## src/rtl/arch_cdc_capture_pkg.sv

```systemverilog
// arch_cdc_pkg: shared types and widths for the CDC capture stage
package arch_cdc_pkg;
  typedef enum logic {IDLE, SETTLE} cdc_cap_state_t;
  localparam int CDC_CAP_CNT_W = 8;
  localparam int CDC_CAP_DROP_W = 16;
endpackage

```

## src/rtl/arch_cdc_capture_if.sv

```systemverilog
// arch_cdc_capture_if: valid/ready word channel out of the capture stage
interface arch_cdc_capture_if #(parameter int WIDTH = 2);
  logic m_tvalid;
  logic m_tready;
  logic [WIDTH-1:0] m_tdata;
  modport master(output m_tvalid, m_tdata, input m_tready);
  modport slave(input m_tvalid, m_tdata, output m_tready);
endinterface

```

## src/rtl/arch_cdc_stable_filter.sv

```systemverilog
// arch_cdc_stable_filter: holds a bit-skewed bus until stable, strobes commit on new words
module arch_cdc_stable_filter
  import arch_cdc_pkg::*;
#(
  parameter int WIDTH = 2,
  parameter int STABLE_CYCLES = 2,
  parameter logic [WIDTH-1:0] RESET_VALUE = '0
) (
  input  logic             dst_clk,
  input  logic             dst_rst,
  input  logic [WIDTH-1:0] sync_data,
  input  logic [WIDTH-1:0] committed,
  output logic [WIDTH-1:0] s_q,
  output logic             commit,
  output logic             busy
);
  localparam logic [CDC_CAP_CNT_W-1:0] LIM = CDC_CAP_CNT_W'(STABLE_CYCLES - 1);
  cdc_cap_state_t state;
  logic [CDC_CAP_CNT_W-1:0] cnt;
  logic diff;
  assign diff = sync_data != s_q;
  assign busy = state == SETTLE;
  // window closes on the cycle the count has already reached its limit
  assign commit = busy && !diff && cnt >= LIM && s_q != committed;
  always_ff @(posedge dst_clk or posedge dst_rst) begin
    if (dst_rst) begin
      s_q <= RESET_VALUE;
      cnt <= '0;
      state <= IDLE;
    end else begin
      s_q <= sync_data;
      if (diff) begin
        cnt <= '0;
        state <= SETTLE;
      end else if (busy) begin
        if (cnt < LIM) cnt <= cnt + 1'b1;
        else state <= IDLE;
      end
    end
  end
endmodule

```

## src/rtl/arch_cdc_capture.sv

```systemverilog
// arch_cdc_capture: qualified capture of a synchronised word onto a one-deep overwrite buffer
// ARCH_CDC_CAPTURE_DROP_COUNT_EN enables the saturating drop counter
module arch_cdc_capture
  import arch_cdc_pkg::*;
#(
  parameter int WIDTH = 2,
  parameter int STABLE_CYCLES = 2,
  parameter logic [WIDTH-1:0] RESET_VALUE = '0
) (
  input  logic                      dst_clk,
  input  logic                      dst_rst,
  input  logic [WIDTH-1:0]          sync_data,
  arch_cdc_capture_if.master        m,
  output logic                      drop,
  output logic                      busy,
  output logic [CDC_CAP_DROP_W-1:0] drop_count
);
  logic [WIDTH-1:0] s_q, committed, data_q;
  logic commit, valid_q, busy_w, drop_n;
  arch_cdc_stable_filter #(.WIDTH(WIDTH), .STABLE_CYCLES(STABLE_CYCLES), .RESET_VALUE(RESET_VALUE)) u_filter (
    .dst_clk(dst_clk),
    .dst_rst(dst_rst),
    .sync_data(sync_data),
    .committed(committed),
    .s_q(s_q),
    .commit(commit),
    .busy(busy_w)
  );
  assign busy = busy_w;
  assign drop_n = commit && valid_q && !m.m_tready;
  assign m.m_tvalid = valid_q;
  assign m.m_tdata = data_q;
  always_ff @(posedge dst_clk or posedge dst_rst) begin
    if (dst_rst) begin
      committed <= RESET_VALUE;
      data_q <= RESET_VALUE;
      valid_q <= 1'b0;
      drop <= 1'b0;
    end else begin
      drop <= drop_n;
      if (commit) begin
        committed <= s_q;
        data_q <= s_q;
        valid_q <= 1'b1;
      end else if (valid_q && m.m_tready) begin
        valid_q <= 1'b0;
      end
    end
  end
`ifdef ARCH_CDC_CAPTURE_DROP_COUNT_EN
  logic [CDC_CAP_DROP_W-1:0] dc_q;
  always_ff @(posedge dst_clk or posedge dst_rst) begin
    if (dst_rst) dc_q <= '0;
    else if (drop_n && dc_q != '1) dc_q <= dc_q + 1'b1;
  end
  assign drop_count = dc_q;
`else
  assign drop_count = '0;
`endif
endmodule
```

## src/flat_wrapper.sv

```systemverilog
// flat-port wrapper written by rule: the top's interface ports become plain ports
module arch_cdc_capture_flat import arch_cdc_pkg::*;
#(
  parameter int WIDTH = 2,
  parameter int STABLE_CYCLES = 2,
  parameter logic [WIDTH-1:0] RESET_VALUE = '0
)
  (dst_clk, dst_rst, sync_data, drop, busy, drop_count, m_m_tvalid, m_m_tdata, m_m_tready);
  arch_cdc_capture_if #(.WIDTH(WIDTH)) m_i ();
  input  logic dst_clk;
  input  logic dst_rst;
  input  logic [WIDTH-1:0] sync_data;
  output logic drop;
  output logic busy;
  output logic [CDC_CAP_DROP_W-1:0] drop_count;
  output wire logic [$bits(m_i.m_tvalid)-1:0] m_m_tvalid;
  output wire logic [$bits(m_i.m_tdata)-1:0] m_m_tdata;
  input wire logic [$bits(m_i.m_tready)-1:0] m_m_tready;
  assign m_m_tvalid = m_i.m_tvalid;
  assign m_m_tdata = m_i.m_tdata;
  assign m_i.m_tready = m_m_tready;
  arch_cdc_capture #(.WIDTH(WIDTH), .STABLE_CYCLES(STABLE_CYCLES), .RESET_VALUE(RESET_VALUE)) u_core (.dst_clk(dst_clk), .dst_rst(dst_rst), .sync_data(sync_data), .m(m_i), .drop(drop), .busy(busy), .drop_count(drop_count));
endmodule
```

## config.mk

```make
export PLATFORM = asap7
export DESIGN_NAME = arch_cdc_capture_flat
export DESIGN_NICKNAME = d
export VERILOG_FILES = /design/src/rtl/arch_cdc_capture_pkg.sv /design/src/rtl/arch_cdc_capture_if.sv /design/src/rtl/arch_cdc_stable_filter.sv /design/src/rtl/arch_cdc_capture.sv /design/src/flat_wrapper.sv
export SDC_FILE = /design/constraint.sdc
export NUM_CORES = 1
export LEC_CHECK = 0
export BUFFER_PORTS_ARGS = -buffer_cell BUFx2_ASAP7_75t_R
export CORE_MARGIN = 0.5
export CORE_UTILIZATION = 53
export CORNER = WC
export CTS_BUF_LIST = BUFx16f_ASAP7_75t_R
export DETAILED_ROUTE_END_ITERATION = 10
export HOLD_SLACK_MARGIN = 8.0
export PLACE_DENSITY = 0.84
export REMOVE_ABC_BUFFERS = 1
export SLEW_MARGIN = 15
export SYNTH_ARGS = -nofsm -noshare
export SYNTH_HDL_FRONTEND = slang
export SYNTH_SLANG_ARGS = --single-unit
```

## constraint.sdc

```tcl
# times in ps, capacitances in fF
create_clock -name dst_clk -period 522 [get_ports dst_clk]
set_clock_uncertainty 5 [all_clocks]
set_input_delay 26.1 -clock dst_clk [delete_from_list [all_inputs] [get_ports dst_clk]]
set_output_delay 26.1 -clock dst_clk [all_outputs]
set_load 10 [all_outputs]
```

==> Word level (Yosys, flattened, before mapping) <==
Index checks and enable logic that the tools add are counted.
{ "word_totals": {"register_bits": 15, "out_inout_bits": 21, "word_cells": 31, "inputBits": 5} }
{ "classes": {"n_eq_ne": 2, "n_reduce_logical": 12, "n_lt_le_gt_ge": 2, "addsub": 1, "mux": 8} }
{ "ops": {"columns": ["op", "count"], "rows": [
  ["2-to-1 mux 8 bit", 3],
  ["adder 8 x 1 -> 8 bit (second input constant)", 1],
  [">= comparator 8 x 1 -> 1 bit (second input constant)", 1],
  ["< comparator 8 x 1 -> 1 bit (second input constant)", 1],
  ["logical AND 1 bit", 6],
  ["nonzero test 2 bit", 3],
  ["2-to-1 mux 1 bit", 5],
  ["!= test 2 bit", 2],
  ["zero test 1 bit", 2],
  ["AND reduction 2 bit", 1]
]} }

==> Longest topological paths before layout <==
{ "logic_depth": {"word_depth": 7, "mapped_depth": 5, "mapped_depth_nobuf": 4} }

==> Hierarchy <==
Synthesis repeated with hierarchy kept, for this count alone.
{ "hier_totals": {"cells_unflattened": 73, "area_unflattened_um2": 10.527} }
{ "by_module_without_submodules": {"columns": ["module", "seq_area_each_um2", "n_inst", "area_each_um2", "cells_each"], "rows": [
  ["arch_cdc_stable_filter", 4.170, 1, 6.780, 37],
  ["arch_cdc_capture", 1.516, 1, 3.747, 36]
]} }

==> Worst setup path after synthesis <==
Ideal clock, no wire load.
{ "synth_timing": {"kind": "register to register", "startpoint": "register u_core.u_filter.state, in the netlist u_core.u_filter.busy", "endpoint": "register u_core.u_filter.cnt[0]", "t_required_ps": 483.7, "n_path_buf": 1, "setup_time_ps": 33.3, "slack_ps": 185.8, "path_stages_with_launch": 5, "period_less_slack_ps": 336.2, "arrival_ps": 298.0, "path_cell_list": "DFFASRHQNx1 > INVx1 > AND3x1 > OA211x2 > BUFx2"} }
{ "synth_via": {"elab_chain_len": 2} }
{ "synth_rtl": {"columns": ["item", "line_no", "source"], "rows": [
  ["start: declaration", "arch_cdc_stable_filter.sv:18", "cdc_cap_state_t state;"],
  ["start signal: assignment", "arch_cdc_stable_filter.sv:29", "state <= IDLE;"],
  ["start signal: assignment", "arch_cdc_stable_filter.sv:34", "state <= SETTLE;"],
  ["start signal: assignment", "arch_cdc_stable_filter.sv:37", "else state <= IDLE;"],
  ["nonzero test 2 bit (no line)", null, null],
  ["AND reduction 2 bit (no line)", null, null],
  ["end signal: assignment", "arch_cdc_stable_filter.sv:36", "if (cnt < LIM) cnt <= cnt + 1'b1;"],
  ["end: declaration", "arch_cdc_stable_filter.sv:19", "logic [CDC_CAP_CNT_W-1:0] cnt;"]
]} }
Every way passes these cells.
A chain may end at the register's enable or synchronous reset.

==> Final worst setup path <==
{ "layout_timing": {"startpoint": "register u_core.u_filter.s_q[0]", "endpoint": "register u_core.committed[0]"} }
{ "layout_via": {"elab_chain_len": 5, "elab_cells_between_ends": 6, "classes_between": "eq/ne (2); reduce/logical (4)"} }
{ "layout_rtl": {"columns": ["item", "line_no", "source"], "rows": [
  ["start: declaration", "arch_cdc_stable_filter.sv:13", "output logic [WIDTH-1:0] s_q,"],
  ["start signal: assignment", "arch_cdc_stable_filter.sv:31", "s_q <= sync_data;"],
  ["!= test 2 bit", "arch_cdc_stable_filter.sv:21", "assign diff = sync_data != s_q;"],
  ["zero test 1 bit", "arch_cdc_stable_filter.sv:24", "assign commit = busy && !diff && cnt >= LIM && s_q != committed;"],
  ["logical AND 1 bit (3 in series)", "arch_cdc_stable_filter.sv:24", null],
  ["end signal: assignment", "arch_cdc_capture.sv:42", "committed <= s_q;"],
  ["end: declaration", "arch_cdc_capture.sv:18", "logic [WIDTH-1:0] s_q, committed, data_q;"]
]} }
Parallel ways exist; a longest one is shown, timed or not.

==> results_dict.tcl <==
set metrics [dict create \
    outcome "complete, no violations" \
    n_antenna_cell 0 \
    total_power_uw 96.15 \
    synthTopCellsByArea "DFFASRHQNx1, BUFx2, NOR2x1" \
    synth_area_um2 10.24 \
    hold_path_class "primary input to register" \
    crit_type "register to register" \
    critical_path.max_fanout 11 \
    worstMarginPinSlew_ps 185.9 \
    clock-sinks 15 \
    synth_top_area_frac 0.5556 \
    path_clk_slew_ps 13 \
    swShare 0.3550 \
    cts_buffers 3 \
    via_per_inst 4.609 \
    vias 590 \
    num-nets-final 102 \
    synth-simple-area-share 0.1396 \
    cts_tree "done" \
    ys_seq_area_frac 0.5556 \
    final_hold_viol_count 0 \
    end_kind "register" \
    synth_seq_cells 15 \
    fp.dieH_um 5.394 \
    core_area_um2 18.66 \
    async_reset_ff_frac 1.000 \
    cap_violations 0 \
    fillers 92 \
    cts-root-buf "BUFx16f" \
    synth_area_leader_cell "DFFASRHQNx1" \
    p_sw_uw 34.13 \
    rsz0062_at_grt "false" \
    ys_types 18 \
    gp_congestion 0.4840 \
    fin_crit_sh 0.7526 \
    synth_comb_area_leader "buffers and inverters" \
    cts_resized 0 \
    critPathLaunchType "register" \
    crit_arrival_ps 404 \
    die-width_um 5.394 \
    avgSynthCellArea_um2 0.1505 \
    period_minus_slack_ps 392.9 \
    track_usage 0.07205 \
    grt_pass1_vias 575 \
    grt_max_degree 16 \
    drtIter0Drc 1 \
    synth_compound_area_frac 0.06838 \
    grt_pass1_wl_um 237 \
    synthToLayoutAreaGrowth_pct 27.07 \
    yosysMostFrequentCell "BUFx2" \
    clock_latency_ps 49 \
    clkPwrFrac 0.439 \
    port_buffers 9 \
    synth_fa_ha_area_frac 0 \
    start_util 0.5484 \
    yosys_warnings 1 \
    dr.pass1.iters 2 \
    power_density_nw_per_um2 7393 \
    max_slew_margin 0.4190 \
    synthFlopType "DFFASRHQNx1" \
    wl_um 144 \
    postCtsSetupRepairBufs 0 \
    ioPinCount 26 \
    postRouteAntennaNets 0 \
    timing.fmax_mhz 2545 \
    setup_viol 0 \
    dieArea_um2 29.10 \
    drv_slew 0 \
    grt-ovfl-total 0 \
    finish.utilization 0.6969 \
    p_leak_nw 110.5 \
    worst_ir_drop_vdd_v 0.003291 \
    drive_above_1_share 0.2708 \
    critPathRequiredTime_ps 533 \
    htree_levels 1 \
    wire_per_inst_um 1.125 \
    clock_path_buffers 2 \
    fin_tns_setup_ps 0 \
    synthCells 68 \
    p_int_uw 61.91 \
    seqPwrFrac 0.254 \
    combPwrFrac 0.307 \
    drc 0 \
    synth_xor_area_frac 0.06268 \
    synthTopCellsByCount "BUFx2, DFFASRHQNx1, NOR2x1" \
    cts_hold_buffers 4 \
    dp_hpwl_um 102.1 \
    rows 16 \
]
power groups by stage:
stage | Combinational (mW) | Clock (mW) | Sequential (mW)
after floorplan | 0.0251 | 0 | 0.0241
after global placement | 0.0284 | 0 | 0.0244
after detailed placement | 0.0287 | 0 | 0.0245
after CTS | 0.0295 | 0.0421 | 0.0244
after global routing | 0.0304 | 0.0432 | 0.0245
final | 0.0295 | 0.0422 | 0.0244
placed cells by master (no fill, tap or decap):
cell type	count
AND2x2	1
NAND2x1	1
AOI21x1	2
AND4x1	2
TIELOx1	16
NOR2x1	9
OR2x2	2
BUFx16f	3
BUFx2	13
OA211x2	1
XOR2x2	2
DFFASRHQNx1	15
TIEHIx1	15
INVx1	8
XNOR2x2	2
AO221x1	1
OA21x2	2
AND3x1	1
layer usage:
metal	global-route usage	routed length [um]	vias up
M1	-	-	215
M2	0.1276	43	312
M3	0.1445	73	47
M4	0.03811	19	16
M5	0.04581	7	0
M6	0	0	0
M7	0	0	-
worst max-delay path: stages, from the launching register on:
cell         delay [ps]
DFFASRHQNx1         112
XOR2x2               59
NAND2x1              81
NOR2x1               72
AOI21x1              29
cells by family (layout without fill, tap and decap cells):
group | count (synthesis) | in the layout
buffers and inverters | 25 | 24
other | 2 | 31
xor gates and xnor gates | 4 | 4
and+or+nand+nor | 16 | 16
DFF | 15 | 15
AOI/OAI and AO/OA | 6 | 6
final timing paths:
kind | from | end | slack [ps] | depth (start not counted)
hold reg to reg | u_core.u_filter.cnt[4] | u_core.u_filter.cnt[4] | 82 | 1
max in group asynchronous | dst_rst | u_core.m.m_tvalid | 456 | 2
min in group asynchronous | dst_rst | u_core.u_filter.busy | 21 | 2
hold / removal | m_m_tready | u_core.drop | 12 | 3
setup reg to reg | u_core.u_filter.s_q[0] | u_core.committed[0] | 129 | 4
setup / recovery | u_core.u_filter.s_q[0] | u_core.committed[0] | 129 | 4
sequential cells by signal, indices dropped and copies added, names as in the netlist:
register / cells
u_core.drop: 1
u_core.u_filter.busy: 1
u_core.committed: 2
u_core.u_filter.cnt: 8
u_core.u_filter.s_q: 2
u_core.m.m_tvalid: 1
through the flow:
step / cell area, um2 / worst slack (ps) / std cells / hold slack [ps]
floorplan: 10.12 / 162.5 / 79 / 2.243
global placement: 11.71 / 150.8 / 120 / 31.98
detailed placement: 11.71 / 135.3 / 120 / 32.29
CTS: 13.01 / 131.8 / 128 / 13.01
global route: 13.01 / 122.3 / 128 / 12.48
finish: 13.01 / 129.1 / 128 / 11.94
layout make-up:
cell class	count	area [um2]	share of cell area
sequential	15	5.686	0.4372
multi-input combinational	26	2.770	0.2130
tie	31	1.356	0.1043
clock buffer	3	0.9623	0.07399
timing repair buffer	13	0.9477	0.07287
tap	32	0.9331	0.07175
inverter	7	0.3062	0.02354
clock inverter	1	0.04374	0.003363
No activity file was read; power rests on OpenSTA's default activity.
